===== src/rtl/mgt01_fp_exec_scheduler_if.sv =====
// mgt01_fp_exec_scheduler_if: issue, control, clock-enable and writeback signals of the FP issue scheduler
//   master: issue source/controller (drives issue_valid/unit/tag, stall, flush)
//   slave : scheduler (drives issue_ready, *_clk_en, div_start, wb_*, busy)
interface mgt01_fp_exec_scheduler_if #(parameter int TAG_W = 4);
    logic             issue_valid;
    logic [1:0]       issue_unit;
    logic [TAG_W-1:0] issue_tag;
    logic             issue_ready;
    logic             stall;
    logic             flush;
    logic             mag_clk_en;
    logic             add_clk_en;
    logic             mul_clk_en;
    logic             div_clk_en;
    logic             div_start;
    logic             wb_valid;
    logic [1:0]       wb_unit;
    logic [TAG_W-1:0] wb_tag;
    logic             busy;
    modport master (
        output issue_valid, issue_unit, issue_tag, stall, flush,
        input  issue_ready, mag_clk_en, add_clk_en, mul_clk_en, div_clk_en, div_start,
               wb_valid, wb_unit, wb_tag, busy
    );
    modport slave (
        input  issue_valid, issue_unit, issue_tag, stall, flush,
        output issue_ready, mag_clk_en, add_clk_en, mul_clk_en, div_clk_en, div_start,
               wb_valid, wb_unit, wb_tag, busy
    );
endinterface


===== src/rtl/mgt01_fp_exec_scheduler.sv =====
// mgt01_fp_exec_scheduler: FPU issue scheduler dispatching to MAG/ADD/MUL/DIV with writeback-slot reservation and clock gating
//   clk   : clock
//   rst_n : asynchronous active-low reset
//   bus   : slave side of mgt01_fp_exec_scheduler_if (issue handshake, stall/flush, unit clock enables, writeback, busy)
module mgt01_fp_exec_scheduler #(
    parameter int TAG_W   = 4,
    parameter int MAG_LAT = 2,
    parameter int ADD_LAT = 3,
    parameter int MUL_LAT = 3,
    parameter int DIV_LAT = 12
) (
    input logic                      clk,
    input logic                      rst_n,
    mgt01_fp_exec_scheduler_if.slave bus
);
    localparam int CW = $clog2(DIV_LAT + 1);
    // entry i holds the op that writes back i cycles from now
    logic [DIV_LAT-1:0] tv;
    logic [1:0]         tu [DIV_LAT];
    logic [TAG_W-1:0]   tt [DIV_LAT];
    logic [CW-1:0]      cnt [4];
    logic               div_busy;
    logic [CW-1:0]      lat;
    logic [DIV_LAT:0]   occ;
    logic               wb_valid;
    logic               div_wb;
    logic               ready;
    logic               fire;
    logic [3:0]         fire_v;
    logic [3:0]         wb_v;
    logic [3:0]         en_v;
    always_comb begin
        lat = bus.issue_unit == 2'd0 ? CW'(MAG_LAT) :
              bus.issue_unit == 2'd1 ? CW'(ADD_LAT) :
              bus.issue_unit == 2'd2 ? CW'(MUL_LAT) : CW'(DIV_LAT);
        // slot DIV_LAT is never occupied: a fire writes at most entry DIV_LAT-1
        occ = {1'b0, tv};
        wb_valid = tv[0] & !bus.stall;
        div_wb = wb_valid & (tu[0] == 2'd3);
        // the DIV writing back this cycle frees the divider for a new DIV
        ready = rst_n & !bus.stall & !bus.flush & !occ[lat] &
                !((bus.issue_unit == 2'd3) & div_busy & !div_wb);
        fire = bus.issue_valid & ready;
        fire_v = fire ? 4'b1 << bus.issue_unit : 4'b0;
        wb_v = wb_valid ? 4'b1 << tu[0] : 4'b0;
        // a unit keeps its clock only while some op other than the one leaving still needs it
        for (int u = 0; u < 4; u++)
            en_v[u] = !bus.stall & (fire_v[u] | (cnt[u] != CW'(wb_v[u])));
    end
    assign bus.issue_ready = ready;
    assign bus.wb_valid    = wb_valid;
    assign bus.wb_unit     = wb_valid ? tu[0] : 2'd0;
    assign bus.wb_tag      = wb_valid ? tt[0] : '0;
    assign bus.div_start   = fire_v[3];
    assign bus.mag_clk_en  = en_v[0];
    assign bus.add_clk_en  = en_v[1];
    assign bus.mul_clk_en  = en_v[2];
    assign bus.div_clk_en  = en_v[3];
    assign bus.busy        = (|tv) | div_busy;
    always_ff @(posedge clk or negedge rst_n) begin
        if (!rst_n) begin
            tv       <= '0;
            div_busy <= 1'b0;
            for (int i = 0; i < DIV_LAT; i++) begin
                tu[i] <= '0;
                tt[i] <= '0;
            end
            for (int u = 0; u < 4; u++) cnt[u] <= '0;
        end else if (bus.flush) begin
            tv       <= '0;
            div_busy <= 1'b0;
            for (int u = 0; u < 4; u++) cnt[u] <= '0;
        end else if (!bus.stall) begin
            tv <= {1'b0, tv[DIV_LAT-1:1]};
            for (int i = 0; i < DIV_LAT - 1; i++) begin
                tu[i] <= tu[i+1];
                tt[i] <= tt[i+1];
            end
            tu[DIV_LAT-1] <= '0;
            tt[DIV_LAT-1] <= '0;
            if (fire) begin
                tv[lat - CW'(1)] <= 1'b1;
                tu[lat - CW'(1)] <= bus.issue_unit;
                tt[lat - CW'(1)] <= bus.issue_tag;
            end
            div_busy <= fire_v[3] | (div_busy & !div_wb);
            for (int u = 0; u < 4; u++) cnt[u] <= cnt[u] + CW'(fire_v[u]) - CW'(wb_v[u]);
        end
    end
endmodule

===== src/flat_wrapper.sv =====
// flat-port wrapper written by rule: the top's interface ports become plain ports
module mgt01_fp_exec_scheduler_flat 
#(
    parameter int TAG_W   = 4,
    parameter int MAG_LAT = 2,
    parameter int ADD_LAT = 3,
    parameter int MUL_LAT = 3,
    parameter int DIV_LAT = 12
)
  (clk, rst_n, bus_issue_valid, bus_issue_unit, bus_issue_tag, bus_stall, bus_flush, bus_issue_ready, bus_mag_clk_en, bus_add_clk_en, bus_mul_clk_en, bus_div_clk_en, bus_div_start, bus_wb_valid, bus_wb_unit, bus_wb_tag, bus_busy);
  mgt01_fp_exec_scheduler_if #(.TAG_W(TAG_W)) bus_i ();
  input logic clk;
  input logic rst_n;
  input wire logic [$bits(bus_i.issue_valid)-1:0] bus_issue_valid;
  input wire logic [$bits(bus_i.issue_unit)-1:0] bus_issue_unit;
  input wire logic [$bits(bus_i.issue_tag)-1:0] bus_issue_tag;
  input wire logic [$bits(bus_i.stall)-1:0] bus_stall;
  input wire logic [$bits(bus_i.flush)-1:0] bus_flush;
  output wire logic [$bits(bus_i.issue_ready)-1:0] bus_issue_ready;
  output wire logic [$bits(bus_i.mag_clk_en)-1:0] bus_mag_clk_en;
  output wire logic [$bits(bus_i.add_clk_en)-1:0] bus_add_clk_en;
  output wire logic [$bits(bus_i.mul_clk_en)-1:0] bus_mul_clk_en;
  output wire logic [$bits(bus_i.div_clk_en)-1:0] bus_div_clk_en;
  output wire logic [$bits(bus_i.div_start)-1:0] bus_div_start;
  output wire logic [$bits(bus_i.wb_valid)-1:0] bus_wb_valid;
  output wire logic [$bits(bus_i.wb_unit)-1:0] bus_wb_unit;
  output wire logic [$bits(bus_i.wb_tag)-1:0] bus_wb_tag;
  output wire logic [$bits(bus_i.busy)-1:0] bus_busy;
  assign bus_i.issue_valid = bus_issue_valid;
  assign bus_i.issue_unit = bus_issue_unit;
  assign bus_i.issue_tag = bus_issue_tag;
  assign bus_i.stall = bus_stall;
  assign bus_i.flush = bus_flush;
  assign bus_issue_ready = bus_i.issue_ready;
  assign bus_mag_clk_en = bus_i.mag_clk_en;
  assign bus_add_clk_en = bus_i.add_clk_en;
  assign bus_mul_clk_en = bus_i.mul_clk_en;
  assign bus_div_clk_en = bus_i.div_clk_en;
  assign bus_div_start = bus_i.div_start;
  assign bus_wb_valid = bus_i.wb_valid;
  assign bus_wb_unit = bus_i.wb_unit;
  assign bus_wb_tag = bus_i.wb_tag;
  assign bus_busy = bus_i.busy;
  mgt01_fp_exec_scheduler #(.TAG_W(TAG_W), .MAG_LAT(MAG_LAT), .ADD_LAT(ADD_LAT), .MUL_LAT(MUL_LAT), .DIV_LAT(DIV_LAT)) u_core (.clk(clk), .rst_n(rst_n), .bus(bus_i));
endmodule

===== config.mk =====
export PLATFORM = asap7
export DESIGN_NAME = mgt01_fp_exec_scheduler_flat
export DESIGN_NICKNAME = d
export VERILOG_FILES = /design/src/rtl/mgt01_fp_exec_scheduler_if.sv /design/src/rtl/mgt01_fp_exec_scheduler.sv /design/src/flat_wrapper.sv
export SDC_FILE = /design/constraint.sdc
export NUM_CORES = 1
export LEC_CHECK = 0
export BUFFER_PORTS_ARGS = -buffer_cell BUFx2_ASAP7_75t_R
export CORE_ASPECT_RATIO = 0.9
export CORE_MARGIN = 1.5
export CORE_UTILIZATION = 25
export CORNER = TC
export CTS_BUF_LIST = BUFx16f_ASAP7_75t_R
export DETAILED_ROUTE_END_ITERATION = 12
export HOLD_SLACK_MARGIN = 15.0
export PLACE_DENSITY_LB_ADDON = 0.2
export SLEW_MARGIN = 5
export SYNTH_ARGS = -nofsm -noshare
export SYNTH_HDL_FRONTEND = slang
export SYNTH_SLANG_ARGS = --single-unit

===== constraint.sdc =====
# times in ps, capacitances in fF
create_clock -name clk -period 345 [get_ports clk]
set_clock_uncertainty 15 [all_clocks]
set_input_delay 69 -clock clk [delete_from_list [all_inputs] [get_ports clk]]
set_output_delay 69 -clock clk [all_outputs]
set_load 0.5 [all_outputs]

== Word-level counts from Yosys, hierarchy flattened ==
Index checks and enable logic that the tools add are counted.
Operators by class
  reductions and logical operators: 10
  multiplexer cells: 26
  magnitude comparators: 5
  equality and inequality tests: 9
  bitwise logic cells: 24
  add/subtract/negate cells: 9
  shifts and indexed selects: 2
Operators with widths (count)
  bitwise mux 48 bit: 1
  two-way mux 48 bit: 1
  two-way mux 12 bit: 3
  two-way mux 16 bit: 2
  two-way mux 4 bit: 7
  bitwise mux 24 bit: 1
  two-way mux 24 bit: 1
  adder 4 x 1 -> 4 bit: 4
  demux 4 bit (select 4 bit): 1
  != test 4 x 1 -> 1 bit: 4
  subtractor 4 x 1 -> 4 bit: 4
  bitwise AND 1 bit: 14
  OR 11 x 12 -> 12 bit: 1
  OR reduction 12 bit: 1
  < comparator 4 x 5 -> 1 bit (second input constant): 2
  demux 2 bit (select 4 bit): 1
  left shift 1 x 2 -> 4 bit (first input constant): 2
  == test 2 bit (second input constant): 3
  OR 1 bit: 6
  greater-or-equal comparator 5 bit (second input constant): 1
  zero test 1 bit: 5
  < comparator 5 x 1 -> 1 bit (second input constant): 1
  NOT 4 -> 5 bit: 1
  binary-select mux 1 bit (select 4 bit): 1
  11 further kinds: 17
Word-level totals
  flip-flop bits (word level): 101
  input port bits: 11
  output and inout port bits: 14

== Longest topological paths before layout ==
Gate-level depths: netlist (run 1).
  word-level depth: 15
  depth in mapped cells: 11
  depth with buffers taken out: 9

== Least setup slack after synthesis (run 1) ==
OpenSTA, ideal clock, no wires.
  path kind: flip-flop to flip-flop
  start point: reg u_core.tv[0]
  end point: reg u_core.cnt[6] in the netlist's numbering
  data arrival time: 340.9 ps
  stages on the path, launching flop included: 11
  clock period less this slack: 376.7 ps
  library setup time: 20.8 ps
  slack: -31.7 ps
  path buffers: 1
  data required time: 309.2 ps
  cell sequence: DFFASRHQNx1 -> OR2x6 -> BUFx12f -> INVx5 -> AND3x2 -> XNOR2x2 -> AND3x1 -> FAx1 -> XOR2x2 -> OR3x1 -> AND3x1
On the way
  word-level cells in the longest chain between the ends: 12
  elaborated cells between the ends (all ways): 17
  those cells by class: add/sub (2); mux (6); bitwise (6); reduce/logical (3)
Ends and longest elaborated chain
  from (decl): RTL line mgt01_fp_exec_scheduler.sv:18  | logic [DIV_LAT-1:0] tv;
  from (signal assigned): RTL line mgt01_fp_exec_scheduler.sv:74  | tv <= {1'b0, tv[DIV_LAT-1:1]};
  bitwise AND 1 bit (*): RTL line mgt01_fp_exec_scheduler.sv:38  | wb_valid = tv[0] & !bus.stall;
  named net bus_wb_valid: RTL line flat_wrapper.sv:25  | output wire logic [$bits(bus_i.wb_valid)-1:0] bus_wb_valid;
  bitwise AND 1 bit: RTL line mgt01_fp_exec_scheduler.sv:39  | div_wb = wb_valid & (tu[0] == 2'd3);
  zero test 1 bit: RTL line mgt01_fp_exec_scheduler.sv:42  | !((bus.issue_unit == 2'd3) & div_busy & !div_wb);
  bitwise AND 1 bit: RTL line mgt01_fp_exec_scheduler.sv:42
  zero test 1 bit: RTL line mgt01_fp_exec_scheduler.sv:42
  bitwise AND 1 bit: RTL line mgt01_fp_exec_scheduler.sv:41  | ready = rst_n & !bus.stall & !bus.flush & !occ[lat] &
  bitwise AND 1 bit: RTL line mgt01_fp_exec_scheduler.sv:43  | fire = bus.issue_valid & ready;
  two-way mux 4 bit: RTL line mgt01_fp_exec_scheduler.sv:44  | fire_v = fire ? 4'b1 << bus.issue_unit : 4'b0;
  adder 4 x 1 -> 4 bit: RTL line mgt01_fp_exec_scheduler.sv:87  | for (int u = 0; u < 4; u++) cnt[u] <= cnt[u] + CW'(fire_v[u]) - CW'(wb_v[u]);
  subtractor 4 x 1 -> 4 bit (*): RTL line mgt01_fp_exec_scheduler.sv:87
  two-way mux 16 bit (*): RTL line mgt01_fp_exec_scheduler.sv:73  | end else if (!bus.stall) begin
  two-way mux 16 bit (*): RTL line mgt01_fp_exec_scheduler.sv:69  | end else if (bus.flush) begin
  to (decl): RTL line mgt01_fp_exec_scheduler.sv:21  | logic [CW-1:0] cnt [4];
Mark *: on every way through the listed nets, which the timed path passes. The rest lies on a longest branch. The select of a mux whose other input is x is not followed.
A chain may end at the register's enable or synchronous reset.

== Final worst setup path (run 1) ==
  start point: reg u_core.tv[0]
  end point: out bus_div_clk_en
On the way
  word-level cells in the longest chain between the ends: 10
  elaborated cells between the ends (all ways): 16
  those cells by class: eq/ne (1); mux (4); bitwise (8); reduce/logical (3)
Ends and longest elaborated chain
  branches (longest 8 deep; another with binary-select mux 1 bit (select 4 bit))
  OR 1 bit (*): RTL line mgt01_fp_exec_scheduler.sv:48  | en_v[u] = !bus.stall & (fire_v[u] | (cnt[u] != CW'(wb_v[u])));
  bitwise AND 1 bit (*): RTL line mgt01_fp_exec_scheduler.sv:48
  to (decl): RTL line flat_wrapper.sv:23  | output wire logic [$bits(bus_i.div_clk_en)-1:0] bus_div_clk_en;
Every way passes the cells marked *. The select of a mux whose other input is x is not followed.

==> flow_metrics.env, run 1 <==
export IMPL_syn_inst=453
export IMPL_slew_viol_final=0
export IMPL_hpwl_um=971
export IMPL_setup_viol=7
export IMPL_clk_pin_slew_ps=13
export IMPL_core_rowCount=59
export IMPL_criticalPathCategory="flop to output pin"
export IMPL_rsz0062_at_grt="yes"
export IMPL_drt_wl_total_mm=1.42
export IMPL_critPathMaxFanout=4
export IMPL_period_needed_ps=374
export IMPL_drtPass1Iterations=4
export IMPL_grt_ovfl_total=0
export IMPL_worst_pin_slew_ps=150
export IMPL_portBuffers=24
export IMPL_yosysTopAreaCell="DFFASRHQNx1"
export IMPL_m2_length_um=624
export IMPL_cp_common_cell="BUFx3"
export IMPL_cts_htree_levels=3
export IMPL_yosysWarnings=1
export IMPL_slowest_stage="DFFASRHQNx1"
export IMPL_final_hold_violation_count=0
export IMPL_tritoncts="built"
export IMPL_avgViaCountPerCell=6.39
export IMPL_die_w_um=20.8
export IMPL_cp_cell_sequence="BUFx3 > OR4x1 > XNOR2x2 > AND5x1 > NOR2x1 > BUFx3"
export IMPL_async_reset_ff_frac=1.00
export IMPL_finalCritPeriodShare=1.08
export IMPL_cap_violations=0
export IMPL_start_kind="flop"
export IMPL_worstSkewPairLatency_ps=49
export IMPL_grt_pass1_vias=4428
export IMPL_gp_routability_congestion=0.545
export IMPL_pre_cts_slack_ps=-18.1
export IMPL_run_status="finished with violations"
export IMPL_synth_area_leaders="DFFASRHQNx1 (49%), AOI21x1 (8.0%), AND2x2 (6.4%)"
export IMPL_wl_per_cell_um=1.97
export IMPL_wl_m4_um=69
export IMPL_cts_buffer_depth=2
export IMPL_synth_area_per_cell_um2=0.158
export IMPL_fmax_ghz=2.68
export IMPL_ys_flop_type="DFFASRHQNx1"
export IMPL_cts_made_buffers=9
export IMPL_grtUsageTotal=0.0448
export IMPL_syn_to_final_growth_pct=21.4
export IMPL_ys_seq_area_frac=0.487
export IMPL_power_density_nw_per_um2=9740
export IMPL_final_core_util=0.306
export IMPL_relSlewSlack=0.530
export IMPL_grt_pass1_wl_mm=2.30
export IMPL_drtIter0Drc=137
export IMPL_ys_ff_latch=92
export IMPL_cellLeakagePower_nw=67.4
export IMPL_crit_path_end_kind="output pin"
export IMPL_arrival_ps=290
export IMPL_final_cell_count_no_fill=722
export IMPL_wl_m3_um=688
export IMPL_clock_root_buffer="BUFx16f"
export IMPL_place_inst=692
export IMPL_ant_nets=0
export IMPL_grt_max_degree=83
export IMPL_violations="negative setup slack"
export IMPL_drive_above_1_share=0.349
export IMPL_drc=0
export IMPL_cts_sinks=92
export IMPL_start_util=0.252
export IMPL_critPathMaxStageDelay_ps=64
export IMPL_synth_distinct_cells=41
export IMPL_syn_area_um2=71.6
export IMPL_num_vias=4616
export IMPL_io_pins=25
export IMPL_layout_setup_ws_ps=-28.8
export IMPL_die_h_um=19.1
export IMPL_synth_top_area_share=0.487
export IMPL_worstPathRequired_ps=261
export IMPL_coreArea_um2=284
export IMPL_min_path_type="input port to asynchronous set/reset pin"
export IMPL_nNetsFinal=614
export IMPL_ir_worst_vdd_v=0.00333
export IMPL_num_antenna_cells=0
export IMPL_dieArea_um2=397
export IMPL_fillers=1289
synth_stat cells, drive strengths merged, types with 5 or more instances:
| cell | n |
|---|---|
| AND3 | 16 |
| AO21 | 9 |
| AOI21 | 49 |
| BUF | 29 |
| XNOR2 | 8 |
| DFFASRHQN | 92 |
| OA21 | 12 |
| AND5 | 6 |
| NOR2 | 12 |
| AND2 | 52 |
| AND4 | 8 |
| AO22 | 5 |
| NAND2 | 42 |
| OR3 | 15 |
| XOR2 | 7 |
| INV | 31 |
| OA211 | 21 |
| OAI21 | 13 |
per-stage QoR:
| step | cell area (µm²) | hold slack [ps] | total power, mW | TNS [ps] |
|---|---|---|---|---|
| finish | 86.9 | 18.0 | 0.846 | -102 |
| global route | 86.9 | 16.3 | 0.876 | -180 |
| CTS | 85.9 | 16.0 | 0.853 | -110 |
| detailed placement | 81.8 | 41.3 | 0.523 | -62.6 |
| global placement | 81.8 | 41.0 | 0.521 | -55.5 |
| floorplan | 75.8 | 32.8 | 0.488 | -23.2 |
kinds of logic (layout without fill, tap and decap cells):
group | after synthesis | count (layout) | synth area share
xor+xnor | 15 | 15 | 0.0336
fa+ha+maj | 4 | 4 | 0.0114
other cells | 1 | 92 | 0.000611
compound gates | 117 | 117 | 0.190
flops | 92 | 92 | 0.487
buf+inv | 60 | 120 | 0.0542
simple gates | 164 | 164 | 0.223
metal layers:
layer  vias up  global-route usage  part of all wire
M6           0                   0                 0
M4          32              0.0101             0.049
M2        2693               0.108              0.44
M1        1726                   -                 -
M7           -                   0                 0
M5           0              0.0142             0.026
M3         165              0.0872              0.48
what timing repair did:
item,4_1_cts,5_1_grt
pin swaps,1,4
setup buffers,5,8
setup endpoints to repair,6,8
endpoints found under the hold margin,1,0
hold buffers,1,0
gates resized for setup,4,6
final timing paths:
path,to,slack [ps],cells after the start,from
min in group clk,u_core.tt[3],31,2,bus_issue_tag[3]
max,bus_div_clk_en,-29,6,u_core.tv[0]
max reg2reg,u_core.cnt[2],-4,11,u_core.tv[0]
max in group asynchronous,u_core.cnt[6],206,3,rst_n
min,u_core.div_busy,18,2,rst_n
min reg2reg,u_core.tu[19],41,1,u_core.tu[19]
final cells by class:
cell class / count / area [µm²] / share of cell area
Tap cell: 118 / 3.44 / 0.0396
Multi-Input combinational cell: 300 / 33.0 / 0.380
Clock inverter: 7 / 0.554 / 0.00638
Tie cell: 92 / 4.02 / 0.0463
Sequential cell: 92 / 34.9 / 0.401
Timing Repair Buffer: 73 / 6.63 / 0.0764
Clock buffer: 9 / 2.89 / 0.0332
Inverter: 31 / 1.47 / 0.0170
flip-flops by register name (all words and copies together) (netlist names):
register	cells
u_core.cnt	16
u_core.div_busy	1
u_core.tu	15
u_core.tv	12
u_core.tt	48
power breakdown:
part	switching, mW	internal, mW
Combinational	0.0781	0.0792
Sequential	0.0410	0.324
Clock	0.137	0.188
critical path, delay by kind of cell, from the launching register on:
| family | cells | cell delay [ps] |
|---|---|---|
| xor gates and xnor gates | 1 | 33 |
| buffers and inverters | 2 | 50 |
| DFF | 1 | 64 |
| and+or+nand+nor | 3 | 94 |
cell usage in the layout, fill, tap and decap left out, types with 5 or more instances in the layout:
| cell type | n |
|---|---|
| OAI21x1 | 13 |
| BUFx6f | 9 |
| INVx1 | 29 |
| NOR2x1 | 10 |
| BUFx2 | 19 |
| AND3x1 | 13 |
| AO21x1 | 9 |
| XNOR2x2 | 8 |
| OA211x2 | 21 |
| AOI21x1 | 49 |
| TIEHIx1 | 92 |
| NAND2x1 | 42 |
| BUFx16f | 9 |
| AND2x2 | 51 |
| AO22x1 | 5 |
| BUFx3 | 45 |
| DFFASRHQNx1 | 92 |
| XOR2x2 | 7 |
| OA21x2 | 12 |
| OR3x1 | 13 |
| AND4x1 | 7 |
No activity file was read; power rests on OpenSTA's default activity.
==> run 2, diff against run 1 <==
--- a/config.mk
+++ b/config.mk
@@ -6,14 +6,15 @@
 export NUM_CORES = 1
 export LEC_CHECK = 0
 export BUFFER_PORTS_ARGS = -buffer_cell BUFx2_ASAP7_75t_R
+export CAP_MARGIN = 20
 export CORE_ASPECT_RATIO = 0.9
-export CORE_MARGIN = 1.5
+export CORE_MARGIN = 2
 export CORE_UTILIZATION = 25
 export CORNER = TC
 export CTS_BUF_LIST = BUFx16f_ASAP7_75t_R
 export DETAILED_ROUTE_END_ITERATION = 12
 export HOLD_SLACK_MARGIN = 15.0
-export PLACE_DENSITY_LB_ADDON = 0.2
+export PLACE_DENSITY = 0.45
 export SLEW_MARGIN = 5
 export SYNTH_ARGS = -nofsm -noshare
 export SYNTH_HDL_FRONTEND = slang
==> run 2 against run 1 <==
  * The flow still finishes with violations (negative setup slack)
  * Wire length is 0.28% higher
  * Final area is 0.30% higher
  * Clock power is 2% higher
  * Register-to-register slack better by 12 ps
  * First-iteration DRC count is 13% lower
  * Combinational power is 3% higher
  * Highest routed layer unchanged
==> flow_metrics.env, run 2 (synthesis results as in run 1) <==
export IMPL_drc=0
export IMPL_fillers=1282
export IMPL_cp_cell_sequence="BUFx3 > OR4x1 > XNOR2x2 > AND5x2 > NOR2x1 > BUFx3"
export IMPL_grt_ovfl_total=0
export IMPL_syn_to_final_growth_pct=21.8
export IMPL_wl_per_cell_um=1.98
export IMPL_drt_wl_total_mm=1.42
export IMPL_highest_layer="M5"
export IMPL_cts_buffer_depth=2
export IMPL_internal_power_uw=596
export IMPL_totalPowerFinal_uw=856
export IMPL_layout_setup_ws_ps=-25.6
export IMPL_cp_common_cell="BUFx3"
export IMPL_pwr_share_clk=0.386
export IMPL_whs_ps=24.9
export IMPL_num_vias=4588
export IMPL_cts_sinks=92
export IMPL_die_w_um=21.8
export IMPL_gp_routability_congestion=0.538
export IMPL_arrival_ps=287
export IMPL_ir_worst_vdd_v=0.00304
export IMPL_fmax_ghz=2.70
export IMPL_grtUsageTotal=0.0398
export IMPL_pwr_share_comb=0.188
export IMPL_violations="negative setup slack"
export IMPL_final_hold_violation_count=0
export IMPL_ant_nets=0
export IMPL_slowest_stage="DFFASRHQNx1"
export IMPL_cellLeakagePower_nw=66.9
export IMPL_m2_length_um=633
export IMPL_clk_pin_slew_ps=13
export IMPL_wl_m3_um=684
export IMPL_setup_viol=6
export IMPL_p_seq_frac=0.426
export IMPL_fin_setup_tns_ps=-79.7
export IMPL_drtPass1Iterations=4
export IMPL_run_status="finished with violations"
export IMPL_critPathMaxStageDelay_ps=64
export IMPL_regMostFlops="u_core.tt"
export IMPL_swShare=0.304
export IMPL_die_h_um=20.1
export IMPL_criticalPathCategory="flop to output pin"
export IMPL_grt_pass1_vias=4128
export IMPL_cts_htree_levels=3
export IMPL_nNetsFinal=612
export IMPL_rsz0062_at_grt="yes"
export IMPL_grt_max_degree=85
export IMPL_worstPathRequired_ps=261
export IMPL_hpwl_um=980
export IMPL_portBuffers=24
export IMPL_min_path_type="input port to asynchronous set/reset pin"
export IMPL_grt_pass1_wl_mm=2.26
export IMPL_core_rowCount=58
export IMPL_dieArea_um2=438
export IMPL_worstSkewPairLatency_ps=49
export IMPL_avgViaCountPerCell=6.39
export IMPL_top_regs="u_core.tt: 48 flops, u_core.cnt: 16 flops, u_core.tu: 15 flops"
export IMPL_switchingPower_uw=260
export IMPL_tritoncts="built"
export IMPL_wl_m4_um=69
export IMPL_slew_viol_final=0
export IMPL_coreArea_um2=278
export IMPL_start_kind="flop"
export IMPL_finalCritPeriodShare=1.07
export IMPL_clock_root_buffer="BUFx16f"
export IMPL_rrSetupSlack_ps=8
export IMPL_crit_path_end_kind="output pin"
export IMPL_final_core_util=0.313
export IMPL_drive_above_1_share=0.350
export IMPL_start_util=0.257
export IMPL_pre_cts_slack_ps=-19.5
export IMPL_layout_common_cells="DFFASRHQNx1 (92), TIEHIx1 (92), AND2x2 (50), AOI21x1 (49), BUFx3 (46)"
export IMPL_cap_violations=0
export IMPL_power_density_nw_per_um2=9830
export IMPL_io_pins=25
export IMPL_worst_pin_slew_ps=157
export IMPL_period_needed_ps=371
export IMPL_drtIter0Drc=119
export IMPL_relSlewSlack=0.509
export IMPL_num_antenna_cells=0
export IMPL_critPathMaxFanout=3
export IMPL_largest_reg_flops=48
export IMPL_cts_made_buffers=9
-- run 2: cell types whose count changed in the layout (fill, tap and decap cells not counted), sizes merged --
cell	delta
BUF	-2
CKINVDC	+1
INV	-1
-- run 2: power by group through the flow --
stage,Combinational (mW),Sequential (mW),Clock [mW]
3_5_place_dp,0.152,0.371,0
3_3_place_gp,0.150,0.371,0
6_report,0.161,0.365,0.331
5_1_grt,0.171,0.368,0.346
4_1_cts,0.160,0.365,0.336
2_1_floorplan,0.122,0.365,0
-- run 2: worst paths after layout --
check                                 start             end  cells after the start
hold reg to reg               u_core.tu[18]   u_core.tu[18]                      1
setup / recovery               u_core.tv[0]  bus_div_clk_en                      6
min in group clk           bus_issue_tag[1]    u_core.tt[1]                      2
setup reg to reg               u_core.tv[0]   u_core.cnt[2]                     10
max in group asynchronous             rst_n   u_core.cnt[7]                      2
hold / removal                        rst_n  u_core.cnt[11]                      2
-- run 2: area by class of cell --
class                           count  area, µm²  area share
Tap cell                          116       3.38      0.0388
Tie cell                           92       4.02      0.0462
Multi-Input combinational cell    300       33.2       0.381
Sequential cell                    92       34.9       0.400
Timing Repair Buffer               71       6.43      0.0738
Clock buffer                        9       2.89      0.0331
Inverter                           31       1.47      0.0169
Clock inverter                      7      0.846     0.00971
-- run 2: per-stage QoR --
step	instance area, µm²	std cells
finish	87.1	718
global route	87.1	718
CTS	86.7	714
detailed placement	81.8	691
global placement	81.8	691
floorplan	75.8	544
-- run 2: metal layers --
layer  vias up  GRT usage
M7           -          0
M6           0          0
M5           0     0.0135
M4          31    0.00905
M3         144     0.0753
M2        2690     0.0968
M1        1723          -
-- run 2: critical path: cells and delay by family, from the launching register on --
family | cells | cell delay [ps]
xor+xnor | 1 | 34
buf+inv | 2 | 49
flops | 1 | 64
simple gates | 3 | 90
-- run 2: timing repair --
item	in CTS	in global routing
gates resized for setup	9	4
pin swaps	4	11
hold buffers	0	0
setup buffers	7	6
endpoints found under the setup margin	6	9
